===== src/rtl/uart_rx_deserializer_if.sv =====
// FIFO-side and status bundle of the UART receiver front-end.
// The receiver drives the write strobe, data and status pulses through the
// master modport; the RX FIFO / status logic sits on the slave modport and
// returns the FIFO full flag.
interface uart_rx_deserializer_if #(
    parameter int DATA_WIDTH = 8
);
    logic                  WEo;
    logic [DATA_WIDTH-1:0] WDo;
    logic                  BUSYo;
    logic                  FRAME_ERRo;
    logic                  PARITY_ERRo;
    logic                  OVERRUNo;
    logic                  FULLi;

    modport master (
        output WEo,
        output WDo,
        output BUSYo,
        output FRAME_ERRo,
        output PARITY_ERRo,
        output OVERRUNo,
        input  FULLi
    );

    modport slave (
        input  WEo,
        input  WDo,
        input  BUSYo,
        input  FRAME_ERRo,
        input  PARITY_ERRo,
        input  OVERRUNo,
        output FULLi
    );
endinterface : uart_rx_deserializer_if


===== src/rtl/uart_rx_deserializer.sv =====
// UART receiver front-end in the WCLK domain.
// Synchronises the asynchronous RXi line, finds the start bit, samples every
// bit at its centre (LSB first), optionally checks parity and, at the centre
// of the stop bit, either writes the byte into the RX FIFO or reports exactly
// one framing / parity / overrun pulse. All outputs are registered.
module uart_rx_deserializer #(
    parameter int CLKS_PER_BIT = 868,
    parameter int DATA_WIDTH   = 8,
    parameter bit PARITY_EN    = 1'b0,
    parameter bit PARITY_ODD   = 1'b0
) (
    input  logic                          WCLK,
    input  logic                          WRST,
    input  logic                          RXi,
    uart_rx_deserializer_if.master        fifo_if
);

    localparam int CNT_W = $clog2(CLKS_PER_BIT);
    localparam int BIT_W = $clog2(DATA_WIDTH + 1);
    localparam int HALF  = CLKS_PER_BIT / 2;

    localparam logic [CNT_W-1:0] HALF_LAST = CNT_W'(HALF - 1);
    localparam logic [CNT_W-1:0] BIT_LAST  = CNT_W'(CLKS_PER_BIT - 1);
    localparam logic [BIT_W-1:0] DATA_LAST = BIT_W'(DATA_WIDTH - 1);

    // BREAK is the safe state after reset and after a framing error: a line
    // that is already low must first return high before a start is accepted.
    typedef enum logic [2:0] {
        ST_BREAK,
        ST_IDLE,
        ST_START,
        ST_DATA,
        ST_PARITY,
        ST_STOP
    } state_e;

    // Synchroniser.
    logic rx_meta_q;
    logic rx_s_q;

    // FSM state and datapath.
    state_e                 state_q,  state_d;
    logic [CNT_W-1:0]       cnt_q,    cnt_d;
    logic [BIT_W-1:0]       bit_q,    bit_d;
    logic [DATA_WIDTH-1:0]  shift_q,  shift_d;
    logic                   perr_q,   perr_d;

    // Registered outputs.
    logic                   we_q,     we_d;
    logic [DATA_WIDTH-1:0]  wd_q,     wd_d;
    logic                   busy_q,   busy_d;
    logic                   ferr_q,   ferr_d;
    logic                   perr_o_q, perr_o_d;
    logic                   ovr_q,    ovr_d;

    // Two-flop synchroniser for the asynchronous serial line.
    // NOTE: the sync flops reset to 1 (idle line level) rather than 0 so that
    // leaving reset never looks like a falling edge; every other register
    // resets to 0.
    always_ff @(posedge WCLK or posedge WRST) begin
        if (WRST) begin
            rx_meta_q <= 1'b1;
            rx_s_q    <= 1'b1;
        end else begin
            // NOTE: non-blocking assignments make rx_s_q take the *old*
            // rx_meta_q, which is what gives the two-stage delay; blocking
            // here would collapse the chain into a single flop.
            rx_meta_q <= RXi;
            rx_s_q    <= rx_meta_q;
        end
    end

    // State, counters and output registers.
    always_ff @(posedge WCLK or posedge WRST) begin
        if (WRST) begin
            state_q  <= ST_BREAK;
            cnt_q    <= '0;
            bit_q    <= '0;
            shift_q  <= '0;
            perr_q   <= 1'b0;
            we_q     <= 1'b0;
            wd_q     <= '0;
            busy_q   <= 1'b0;
            ferr_q   <= 1'b0;
            perr_o_q <= 1'b0;
            ovr_q    <= 1'b0;
        end else begin
            state_q  <= state_d;
            cnt_q    <= cnt_d;
            bit_q    <= bit_d;
            shift_q  <= shift_d;
            perr_q   <= perr_d;
            we_q     <= we_d;
            wd_q     <= wd_d;
            busy_q   <= busy_d;
            ferr_q   <= ferr_d;
            perr_o_q <= perr_o_d;
            ovr_q    <= ovr_d;
        end
    end

    // Next-state, bit sampling and stop-bit decision.
    always_comb begin
        // NOTE: every signal gets a default before the case statement so no
        // path leaves a variable unassigned, which would infer a latch.
        state_d  = state_q;
        cnt_d    = cnt_q + CNT_W'(1);
        bit_d    = bit_q;
        shift_d  = shift_q;
        perr_d   = perr_q;
        we_d     = 1'b0;
        wd_d     = wd_q;
        ferr_d   = 1'b0;
        perr_o_d = 1'b0;
        ovr_d    = 1'b0;

        unique case (state_q)
            ST_BREAK: begin
                cnt_d = '0;
                if (rx_s_q) begin
                    state_d = ST_IDLE;
                end
            end

            ST_IDLE: begin
                cnt_d = '0;
                if (!rx_s_q) begin
                    state_d = ST_START;
                end
            end

            // Re-check the start bit at its centre to reject short glitches.
            ST_START: begin
                if (cnt_q == HALF_LAST) begin
                    cnt_d = '0;
                    bit_d = '0;
                    if (rx_s_q) begin
                        state_d = ST_IDLE;
                    end else begin
                        state_d = ST_DATA;
                    end
                end
            end

            // Shift in from the top so the first (LSB) bit ends at bit 0.
            ST_DATA: begin
                if (cnt_q == BIT_LAST) begin
                    cnt_d   = '0;
                    shift_d = {rx_s_q, shift_q[DATA_WIDTH-1:1]};
                    if (bit_q == DATA_LAST) begin
                        perr_d  = 1'b0;
                        state_d = PARITY_EN ? ST_PARITY : ST_STOP;
                    end else begin
                        bit_d = bit_q + BIT_W'(1);
                    end
                end
            end

            // Parity outcome is held until the stop bit decides what to report.
            ST_PARITY: begin
                if (cnt_q == BIT_LAST) begin
                    cnt_d   = '0;
                    perr_d  = ((^shift_q) ^ rx_s_q) != PARITY_ODD;
                    state_d = ST_STOP;
                end
            end

            // Decide at mid-stop and go back to IDLE straight away, leaving
            // half a bit of slack before the next start edge.
            ST_STOP: begin
                if (cnt_q == BIT_LAST) begin
                    cnt_d = '0;
                    if (!rx_s_q) begin
                        ferr_d  = 1'b1;
                        state_d = ST_BREAK;
                    end else if (perr_q) begin
                        perr_o_d = 1'b1;
                        state_d  = ST_IDLE;
                    end else if (fifo_if.FULLi) begin
                        ovr_d   = 1'b1;
                        state_d = ST_IDLE;
                    end else begin
                        we_d    = 1'b1;
                        wd_d    = shift_q;
                        state_d = ST_IDLE;
                    end
                end
            end

            default: begin
                state_d = ST_BREAK;
                cnt_d   = '0;
            end
        endcase

        busy_d = (state_d != ST_IDLE);
    end

    assign fifo_if.WEo         = we_q;
    assign fifo_if.WDo         = wd_q;
    assign fifo_if.BUSYo       = busy_q;
    assign fifo_if.FRAME_ERRo  = ferr_q;
    assign fifo_if.PARITY_ERRo = perr_o_q;
    assign fifo_if.OVERRUNo    = ovr_q;

endmodule : uart_rx_deserializer


===== src/flat_wrapper.sv =====
// flat-port wrapper written by rule: the top's interface ports become plain ports
module uart_rx_deserializer_flat 
#(
    parameter int CLKS_PER_BIT = 868,
    parameter int DATA_WIDTH   = 8,
    parameter bit PARITY_EN    = 1'b0,
    parameter bit PARITY_ODD   = 1'b0
)
  (WCLK, WRST, RXi, fifo_if_WEo, fifo_if_WDo, fifo_if_BUSYo, fifo_if_FRAME_ERRo, fifo_if_PARITY_ERRo, fifo_if_OVERRUNo, fifo_if_FULLi);
  uart_rx_deserializer_if #(.DATA_WIDTH(DATA_WIDTH)) fifo_if_i ();
  input  logic WCLK;
  input  logic WRST;
  input  logic RXi;
  output wire logic [$bits(fifo_if_i.WEo)-1:0] fifo_if_WEo;
  output wire logic [$bits(fifo_if_i.WDo)-1:0] fifo_if_WDo;
  output wire logic [$bits(fifo_if_i.BUSYo)-1:0] fifo_if_BUSYo;
  output wire logic [$bits(fifo_if_i.FRAME_ERRo)-1:0] fifo_if_FRAME_ERRo;
  output wire logic [$bits(fifo_if_i.PARITY_ERRo)-1:0] fifo_if_PARITY_ERRo;
  output wire logic [$bits(fifo_if_i.OVERRUNo)-1:0] fifo_if_OVERRUNo;
  input wire logic [$bits(fifo_if_i.FULLi)-1:0] fifo_if_FULLi;
  assign fifo_if_WEo = fifo_if_i.WEo;
  assign fifo_if_WDo = fifo_if_i.WDo;
  assign fifo_if_BUSYo = fifo_if_i.BUSYo;
  assign fifo_if_FRAME_ERRo = fifo_if_i.FRAME_ERRo;
  assign fifo_if_PARITY_ERRo = fifo_if_i.PARITY_ERRo;
  assign fifo_if_OVERRUNo = fifo_if_i.OVERRUNo;
  assign fifo_if_i.FULLi = fifo_if_FULLi;
  uart_rx_deserializer #(.CLKS_PER_BIT(CLKS_PER_BIT), .DATA_WIDTH(DATA_WIDTH), .PARITY_EN(PARITY_EN), .PARITY_ODD(PARITY_ODD)) u_core (.WCLK(WCLK), .WRST(WRST), .RXi(RXi), .fifo_if(fifo_if_i));
endmodule

===== config.mk =====
export PLATFORM = asap7
export DESIGN_NAME = uart_rx_deserializer_flat
export DESIGN_NICKNAME = d
export VERILOG_FILES = /design/src/rtl/uart_rx_deserializer_if.sv /design/src/rtl/uart_rx_deserializer.sv /design/src/flat_wrapper.sv
export SDC_FILE = /design/constraint.sdc
export NUM_CORES = 1
export LEC_CHECK = 0
export BUFFER_PORTS_ARGS = -buffer_cell BUFx3_ASAP7_75t_R
export CORE_MARGIN = 1
export CORE_UTILIZATION = 50
export CORNER = BC
export CTS_CLUSTER_SIZE = 24
export DETAILED_ROUTE_END_ITERATION = 7
export PLACE_DENSITY = 0.79
export SYNTH_ARGS = -nofsm -noshare
export SYNTH_HDL_FRONTEND = slang
export SYNTH_SLANG_ARGS = --single-unit

===== constraint.sdc =====
# times in ps, capacitances in fF
create_clock -name WCLK -period 250 [get_ports WCLK]
set_clock_uncertainty 5 [all_clocks]
set_input_delay 25 -clock WCLK [delete_from_list [all_inputs] [get_ports WCLK]]
set_output_delay 25 -clock WCLK [all_outputs]
set_load 5 [all_outputs]

==> impl_metrics.toml, run 1 <==
[place]
dpl_cell_area_um2 = 36.8
dp_hpwl_um = 403
port_buffers = 16
finalWeightedCongestion = 0.546
pre_cts_slack_ps = 34.2

[synth]
synthSimpleGateAreaFrac_pct = 25.4
yosysSeqAreaShare_pct = 48.2
synth-xor-area-share_pct = 4.98
netlist_area_um2 = 32.2
synth_compound_area_share_pct = 15.3
postSynthCellCount = 219
ys_ff_latch = 41
synth_fa_ha_area_share_pct = 0
syn_area_per_cell_um2 = 0.147
synth_comb_area_leader = "simple AND/OR/NAND/NOR gates"
yosys_warnings = 1
ys_types = 27

[finish]
drive_gt1_share_pct = 29.4
antenna_cells = 0
final_cell_mix = "41 x DFFASRHQNx1, 41 x TIEHIx1, 33 x INVx1, 22 x AND2x2, 19 x BUFx3"
area_growth_pct = 17.8
nNetsFinal = 289
fin_area_um2 = 38.0

[worst_setup_path]
slowest_delay_ps = 55
cp_common_cell = "AND3x1"
startpoint_type = "register"
cp_slowest_cell = "DFFASRHQNx1"
path_cells = "INVx1 > AND3x1 > OA21x2 > OR3x1 > AND3x1"
crit_required_ps = 271
path_max_fanout = 10
crit_type = "register to register"
crit_arrival_ps = 244
end_kind = "register"

[detailed_routing]
drcViolationCount = 0
drt_pass1_iterations = 4
drt_wl_total_um = 530
wire_per_inst_um = 1.54
ant_nets = 0
drtIter0Drc = 40
avgViaCountPerCell = 6.25
vias = 2151

[clock_network]
postCtsSetupRepairBufs = 0
cts_buffers = 5
cts_sinks = 41
cts_resized = 0
cts_tree = "done"
htree_levels = 2
clk_pin_slew_ps = 26
cts_root_buf = "BUFx2"
clock_latency_ps = 39
postCtsHoldBufs = 5
max-clock-path-buffers = 2

[power_and_ir_drop]
pwr-share-comb_pct = 30.6
power.switching_uw = 203
vdd_drop_max_mv = 4.03
p_int_uw = 333
swShare_pct = 37.9
leakagePower_uw = 0.0203
powerDensity_nw_per_um2 = 14100
p_clk_share_pct = 24.4
seqPwrFrac_pct = 45.0

[die]
rows = 29
ios = 17
dieArea_um2 = 101
core_um2 = 62.6
initial_core_util_pct = 51.5
fp.dieW_um = 10.0
fp.dieH_um = 10.0

[global_route]
grt_pass1_wl_um = 894
grt_usage_pct = 6.80
grt_remaining_overflow = 0
grt_max_degree = 28
grt_pass1_vias = 2030

[timing]
tightest_slew_ps = 102
setup_viol = 0
rsz0062_at_grt = "no"
slew_viol_final = 0
finalCriticalPeriod_ps = 223
setup_slack_ps = 27.0
hold_violations = 0
period_share_pct = 89.2
fmax_ghz = 4.48
timing.slew.headroom_pct = 68.2
setup_tns_ps = 0

[flow_run]
maxCapViolCount = 0

[run_status]
run_status = "finished clean"

[hold_path]
worstHoldPathType = "input pin to asynchronous set/reset pin"
-- power by group through the flow --
| stage | Sequential [µW] | Combinational (µW) | Clock [µW] |
|---|---|---|---|
| global route | 243 | 170 | 139 |
| finish | 241 | 164 | 131 |
| floorplan | 242 | 148 | 0 |
| global placement | 246 | 157 | 0 |
| CTS | 241 | 163 | 133 |
| detailed placement | 247 | 160 | 0 |
-- sequential cells by signal, indices dropped and copies added, names as in the netlist --
signal                      cells
u_core.cnt_q                   10
u_core.fifo_if.WDo              8
u_core.shift_q                  8
u_core.bit_q                    4
u_core.state_q                  3
u_core.fifo_if.BUSYo            1
u_core.fifo_if.FRAME_ERRo       1
u_core.fifo_if.OVERRUNo         1
u_core.fifo_if.PARITY_ERRo      1
u_core.fifo_if.WEo              1
u_core.perr_q                   1
u_core.rx_meta_q                1
u_core.rx_s_q                   1
-- critical path: cells and delay by family (launching register included) --
kind                   cells  cell delay (ps)
DFF                        1               55
AOI/OAI and AO/OA          1               23
and+or+nand+nor            3               89
buffers and inverters      1               33
-- cell usage after synthesis --
master | count | area (µm²)
OA31x2 | 2 | 0.437
AND4x1 | 2 | 0.204
AO32x1 | 1 | 0.117
BUFx3 | 3 | 0.262
OA211x2 | 4 | 0.467
OR3x1 | 12 | 1.05
AND5x1 | 5 | 0.583
AOI21x1 | 18 | 2.10
NAND3x1 | 1 | 0.160
DFFASRHQNx1 | 41 | 15.5
TIEHIx1 | 1 | 0.0437
XNOR2x2 | 8 | 1.28
OA21x2 | 6 | 0.612
XOR2x2 | 2 | 0.321
AO21x1 | 4 | 0.350
NAND2x1 | 16 | 1.40
BUFx2 | 3 | 0.219
AO211x2 | 3 | 0.700
NOR2x1 | 5 | 0.437
OR4x1 | 2 | 0.204
INVx1 | 33 | 1.44
OR2x2 | 3 | 0.262
AND2x2 | 22 | 1.92
OR5x1 | 3 | 0.350
OAI22x1 | 1 | 0.146
OR4x2 | 1 | 0.117
AND3x1 | 17 | 1.49
-- routing by layer --
layer	vias up	GRT usage [%]	wire length [µm]
M6	0	0	0
M7	-	0	0
M5	0	1.45	8
M4	15	2.12	55
M3	122	14.6	281
M2	1192	14.8	185
M1	822	-	-
-- final timing paths --
kind / start / to / slack (ps) / depth (start not counted)
worst min register to register: u_core.rx_meta_q$_DFF_PP1_ / u_core.rx_s_q$_DFF_PP1_ / 27 / 1
worst max register to register: u_core.state_q[0]$_DFF_PP0_ / u_core.cnt_q[4]$_DFF_PP0_ / 27 / 5
worst max-delay path: u_core.state_q[0]$_DFF_PP0_ / u_core.cnt_q[4]$_DFF_PP0_ / 27 / 5
max in group asynchronous: WRST / u_core.perr_q$_DFFE_PP0P_ / 158 / 4
worst min-delay path: WRST / u_core.cnt_q[5]$_DFF_PP0_ / 10 / 3
min in group WCLK: RXi / u_core.rx_meta_q$_DFF_PP1_ / 12 / 4
-- logic make-up after synthesis --
logic type,count (synthesis)
DFF,41
buffers and inverters,39
and+or+nand+nor,89
other,1
AOI/OAI and AO/OA,39
xor gates and xnor gates,10
-- metrics by stage --
| step | total power, µW | cells | hold slack (ps) | utilization [%] |
|---|---|---|---|---|
| 6_report | 537 | 344 | 9.83 | 60.7 |
| 5_1_grt | 552 | 344 | 10.5 | 60.7 |
| 4_1_cts | 537 | 343 | 0.827 | 60.6 |
| 3_5_place_dp | 407 | 330 | 20.2 | 58.9 |
| 3_3_place_gp | 403 | 330 | 20.2 | 58.9 |
| 2_1_floorplan | 390 | 259 | 10.0 | - |
-- layout make-up --
class	instances	area (µm²)
Tap cell	58	1.69
Fill cell	344	24.6
Timing Repair Buffer	25	2.10
Tie cell	41	1.79
Multi-Input combinational cell	138	14.7
Clock inverter	1	0.0729
Clock buffer	7	0.612
Inverter	33	1.44
Sequential cell	41	15.5
No activity file was read; power rests on OpenSTA's default activity.
==> run 2: changes to the inputs <==
- ABC_AREA: not set -> 1
==> impl_metrics.toml, run 2 <==
[run_status]
run_status = "finished clean"

[place]
dp_hpwl_um = 368
port_buffers = 16
finalWeightedCongestion = 0.555
dpl_cell_area_um2 = 38.9
placed_cells = 354

[worst_setup_path]
path_max_fanout = 9
crit_required_ps = 271
end_kind = "register"
startpoint_type = "register"
slowest_delay_ps = 60
r2r_cells = 7
crit_arrival_ps = 250
cp_common_cell = "NOR2x2"
critPathBufInv = 0
path_cells = "NOR2x2 > NAND3x2 > NOR2x2 > NOR2x1 > NOR2x2 > AND2x2 > OAI21x1"
crit_cells = 7
cp_slowest_cell = "DFFASRHQNx1"
crit_type = "register to register"
path_delay_family = "simple AND/OR/NAND/NOR gates"

[synth]
netlist_area_um2 = 33.9
yosys_warnings = 1
synth_top_area_share_pct = 45.8
yosysSeqAreaShare_pct = 45.8
ys_ff_latch = 41
ys.flop_type = "DFFASRHQNx1"
synth_most_common_cell = "INVx1"
syn_area_per_cell_um2 = 0.143
synth_commonest_cells = "47 x INVx1, 41 x DFFASRHQNx1, 23 x OAI21x1"
async_flop_share_pct = 100
synth_area_leader_cell = "DFFASRHQNx1"
yosys-top-cells-area = "DFFASRHQNx1 46%, OAI21x1 7.9%, INVx1 6.1%"
postSynthCellCount = 237
ys_types = 25

[die]
core_um2 = 66.0
dieArea_um2 = 105
initial_core_util_pct = 51.3
rows = 30
fp.dieH_um = 10.2
fp.dieW_um = 10.2
ios = 17

[power_and_ir_drop]
powerDensity_nw_per_um2 = 16500
vdd_drop_max_mv = 3.44
leakagePower_uw = 0.0181

[clock_network]
htree_levels = 2
clock_latency_ps = 40
clk_pin_slew_ps = 28
cts_sinks = 41
max-clock-path-buffers = 2
cts_root_buf = "BUFx2"
cts_buffers = 5
postCtsSetupRepairBufs = 0
cts_tree = "done"

[global_route]
grt_max_degree = 42
grtUsagem3_pct = 12.4
grt.m2_usage_pct = 15.2
gr-usage-m4_pct = 2.20
top_usage_layer = "M2"
grt_remaining_overflow = 0
grt_pass1_wl_um = 859
grt_pass1_vias = 1967
grt_usage_pct = 6.48

[detailed_routing]
m4_length_um = 40
ant_nets = 0
drt_pass1_iterations = 3
wire_per_inst_um = 1.29
vias = 2039
drcViolationCount = 0
drt_wl_total_um = 471
wl_m3_um = 235
wl_m2_um = 183
drtIter0Drc = 50
avgViaCountPerCell = 5.57

[finish]
stdcell_count = 366
drive_gt1_share_pct = 21.9
largest_register = "u_core.cnt_q"
final_common_cell = "INVx1"
fin_area_um2 = 39.8
largest_reg_flops = 10
nNetsFinal = 309
area_growth_pct = 17.5
final_cell_mix = "47 x INVx1, 41 x DFFASRHQNx1, 41 x TIEHIx1, 23 x OAI21x1"
antenna_cells = 0

[timing]
timing.slew.headroom_pct = 69.7
tightest_slew_ps = 96.9
period_share_pct = 91.5
rsz0062_at_grt = "no"
fmax_ghz = 4.37
setup_tns_ps = 0
slew_viol_final = 0
setup_viol = 0
finalCriticalPeriod_ps = 229
hold_violations = 0

[flow_run]
maxCapViolCount = 0

[hold_path]
worstHoldPathType = "input pin to asynchronous set/reset pin"
[run 2: changes by cell type in the layout (fill, tap and decap cells not counted), sizes merged, moves of 6 or more]
cell,before,now
OAI21,0,23
NOR2,5,23
NAND3,1,8
INV,34,49
AOI21,18,12
OR3,12,0
NAND2,16,22
AND2,22,9
[run 2: cell families (layout without fill, tap and decap cells)]
kind of cell | Yosys count | count (layout) | synth area share [%]
buffers and inverters | 52 | 81 | 7.35
XOR/XNOR | 9 | 9 | 4.26
flip-flops | 41 | 41 | 45.8
other | 1 | 41 | 0.129
AND/OR/NAND/NOR | 83 | 83 | 25.9
AO/OA/AOI/OAI | 51 | 51 | 16.5
[run 2: tightest hold or removal path: cells and delay by family]
kind     cells  cell delay (ps)
buf+inv      3               51
[run 2: path summary, 6_finish.rpt]
| check | slack (ps) | start | endpoint |
|---|---|---|---|
| worst max-delay path | 21 | u_core.cnt_q[0]$_DFF_PP0_ | u_core.bit_q[1]$_DFFE_PP0P_ |
| worst min-delay path | 2 | WRST | u_core.shift_q[2]$_DFFE_PP0P_ |
| worst max register to register | 21 | u_core.cnt_q[0]$_DFF_PP0_ | u_core.bit_q[1]$_DFFE_PP0P_ |
| worst min register to register | 25 | u_core.rx_meta_q$_DFF_PP1_ | u_core.rx_s_q$_DFF_PP1_ |
| max in group asynchronous | 192 | WRST | u_core.rx_s_q$_DFF_PP1_ |
| min in group WCLK | 11 | RXi | u_core.rx_meta_q$_DFF_PP1_ |
[run 2: metal layers]
layer	up-vias	share of wire [%]
M1	830	-
M2	1110	39
M3	83	50
M4	16	8.5
M5	0	2.5
M6	0	0
M7	-	0
[run 2: metrics by stage]
step	setup slack, ps	hold WS (ps)	power [µW]	util [%]
6_report	21.3	2.13	656	60.3
5_1_grt	11.3	4.76	683	60.3
4_1_cts	23.5	4.33	660	60.3
3_5_place_dp	28.3	20.4	529	58.8
3_3_place_gp	32.9	20.2	526	58.8
2_1_floorplan	39.4	10.0	496	-
[run 2: what timing repair did]
action | in CTS | in global routing
hold endpoints to repair | 6 | 0
setup endpoints to repair | 0 | 0
hold buffers | 4 | 0
gates resized for setup | 0 | 0
[run 2: where the power goes]
part	leakage [µW]	switching [µW]	internal [µW]
Combinational	0.0132	176	107
Clock	0.000462	80.0	52.3
Sequential	0.00440	31.4	209
[run 2: final cells by class]
type / count / area, µm²
Inverter: 48 / 2.11
Tap cell: 60 / 1.75
Clock buffer: 7 / 0.612
Timing Repair Buffer: 25 / 2.13
Tie cell: 41 / 1.79
Sequential cell: 41 / 15.5
Fill cell: 368 / 26.2
Clock inverter: 1 / 0.0729
Multi-Input combinational cell: 143 / 15.8
==> run 3: changes to the inputs <==
- ABC_AREA: 1 -> not set
- CTS_BUF_LIST: not set -> BUFx4_ASAP7_75t_R BUFx8_ASAP7_75t_R
==> impl_metrics.toml, run 3 (synthesis gave the netlist of run 1 again) <==
[timing]
fmax_ghz = 4.53
setup_tns_ps = 0
rsz0062_at_grt = "no"
tightest_slew_ps = 99.9
finalCriticalPeriod_ps = 221
setup_slack_ps = 29.1
timing.slew.headroom_pct = 68.8
hold_violations = 0
setup_viol = 0
slew_viol_final = 0
period_share_pct = 88.4

[worst_setup_path]
crit_type = "register to register"
crit_required_ps = 280
path_max_fanout = 9
startpoint_type = "register"
crit_arrival_ps = 251
end_kind = "register"

[place]
placed_cells = 330
finalWeightedCongestion = 0.546
dp_hpwl_um = 403
pre_cts_slack_ps = 34.2
port_buffers = 16

[die]
fp.dieW_um = 10.0
core_um2 = 62.6
rows = 29
ios = 17
fp.dieH_um = 10.0
dieArea_um2 = 101
initial_core_util_pct = 51.5

[clock_network]
max-clock-path-buffers = 2
cts_sinks = 41
cts_root_buf = "BUFx4"
clock_latency_ps = 42
cts_tree = "done"
cts_resized = 0
cts_buffers = 5
htree_levels = 2
clk_pin_slew_ps = 18

[detailed_routing]
drt_pass1_iterations = 4
wl_m2_um = 182
drtIter0Drc = 60
ant_nets = 0
wire_per_inst_um = 1.54
drt_wl_total_um = 530
vias = 2153
wl_m3_um = 283
drcViolationCount = 0
m4_length_um = 56
avgViaCountPerCell = 6.26

[hold_path]
worstHoldPathType = "input pin to register"

[finish]
area_growth_pct = 18.4
nNetsFinal = 289
largest_register = "u_core.cnt_q"
largest_reg_flops = 10
fillCellCount = 348
layout.area.seq_um2 = 15.5
multi_input_area_um2 = 14.7
drive_gt1_share_pct = 29.4
final_cell_mix = "41 x DFFASRHQNx1, 41 x TIEHIx1, 33 x INVx1, 22 x AND2x2, 19 x BUFx3"
antenna_cells = 0
stdcell_count = 344

[flow_run]
maxCapViolCount = 0

[global_route]
grt_max_degree = 28
grt_remaining_overflow = 0
grt_pass1_vias = 2037
grt_usage_pct = 6.80
grt_pass1_wl_um = 894

[power_and_ir_drop]
powerDensity_nw_per_um2 = 14700
leakagePower_uw = 0.0205
p_total_uw = 563
vdd_drop_max_mv = 4.44

[run_status]
run_status = "finished clean"
[run 3: changes by cell type in the layout (fill, tap and decap cells not counted), moves of 6 or more]
cell | previous run | this run
INVx1 | 47 | 33
BUFx4 | 0 | 6
OAI21x1 | 23 | 0
AND2x2 | 9 | 22
OR3x1 | 0 | 12
AOI21x1 | 12 | 18
NOR2x1 | 20 | 5
[run 3: final timing paths]
| path | startpoint | endpoint | slack, ps | depth (start not counted) |
|---|---|---|---|---|
| setup / recovery | u_core.state_q[0]$_DFF_PP0_ | u_core.fifo_if.WDo[5]$_DFFE_PP0P_ | 29 | 5 |
| hold / removal | fifo_if_FULLi | u_core.fifo_if.WEo$_DFF_PP0_ | 5 | 4 |
| setup reg to reg | u_core.state_q[0]$_DFF_PP0_ | u_core.fifo_if.WDo[5]$_DFFE_PP0P_ | 29 | 5 |
| hold reg to reg | u_core.rx_meta_q$_DFF_PP1_ | u_core.rx_s_q$_DFF_PP1_ | 27 | 1 |
| max in group asynchronous | WRST | u_core.perr_q$_DFFE_PP0P_ | 163 | 4 |
| min in group asynchronous | WRST | u_core.cnt_q[5]$_DFF_PP0_ | 9 | 3 |
[run 3: worst max-delay path: stages (launching register included)]
cell and delay [ps]:
DFFASRHQNx1 53, INVx1 33, AND3x1 32, AND4x1 31, AND3x1 45, AOI21x1 12
[run 3: through the flow]
step | hold slack (ps) | util (%) | cell area (µm²)
5_1_grt | 5.53 | 61.0 | 38.1
2_1_floorplan | 10.0 | - | 34.0
4_1_cts | 5.35 | 61.0 | 38.1
3_3_place_gp | 20.2 | 58.9 | 36.8
3_5_place_dp | 20.2 | 58.9 | 36.8
6_report | 5.37 | 61.0 | 38.1
[run 3: final cells by class]
| cell class | instances | area share (%) |
|---|---|---|
| clock buffer | 7 | 2.06 |
| clock inverter | 1 | 0.191 |
| inverter | 33 | 3.78 |
| multi-input combinational | 138 | 38.6 |
| sequential | 41 | 40.7 |
| tap | 58 | 4.43 |
| tie | 41 | 4.70 |
| timing repair buffer | 25 | 5.50 |
[run 3: report_power, final]
group	leakage [µW]	switching (µW)	internal (µW)
sequential	0.00455	35.8	206
combinational	0.0153	88.3	75.7
clock	0.000658	79.1	77.4
[run 3: metal layers]
metal	part of all wire (%)	global-route usage, %
M2	34	14.9
M3	53	14.6
M4	11	2.12
M5	1.5	1.45
M6	0	0
M7	0	0
[run 3: timing repair]
action	4_1_cts	5_1_grt
endpoints found under the setup margin	0	0
setup buffers	0	0
hold buffers	6	0
endpoints found under the hold margin	15	0
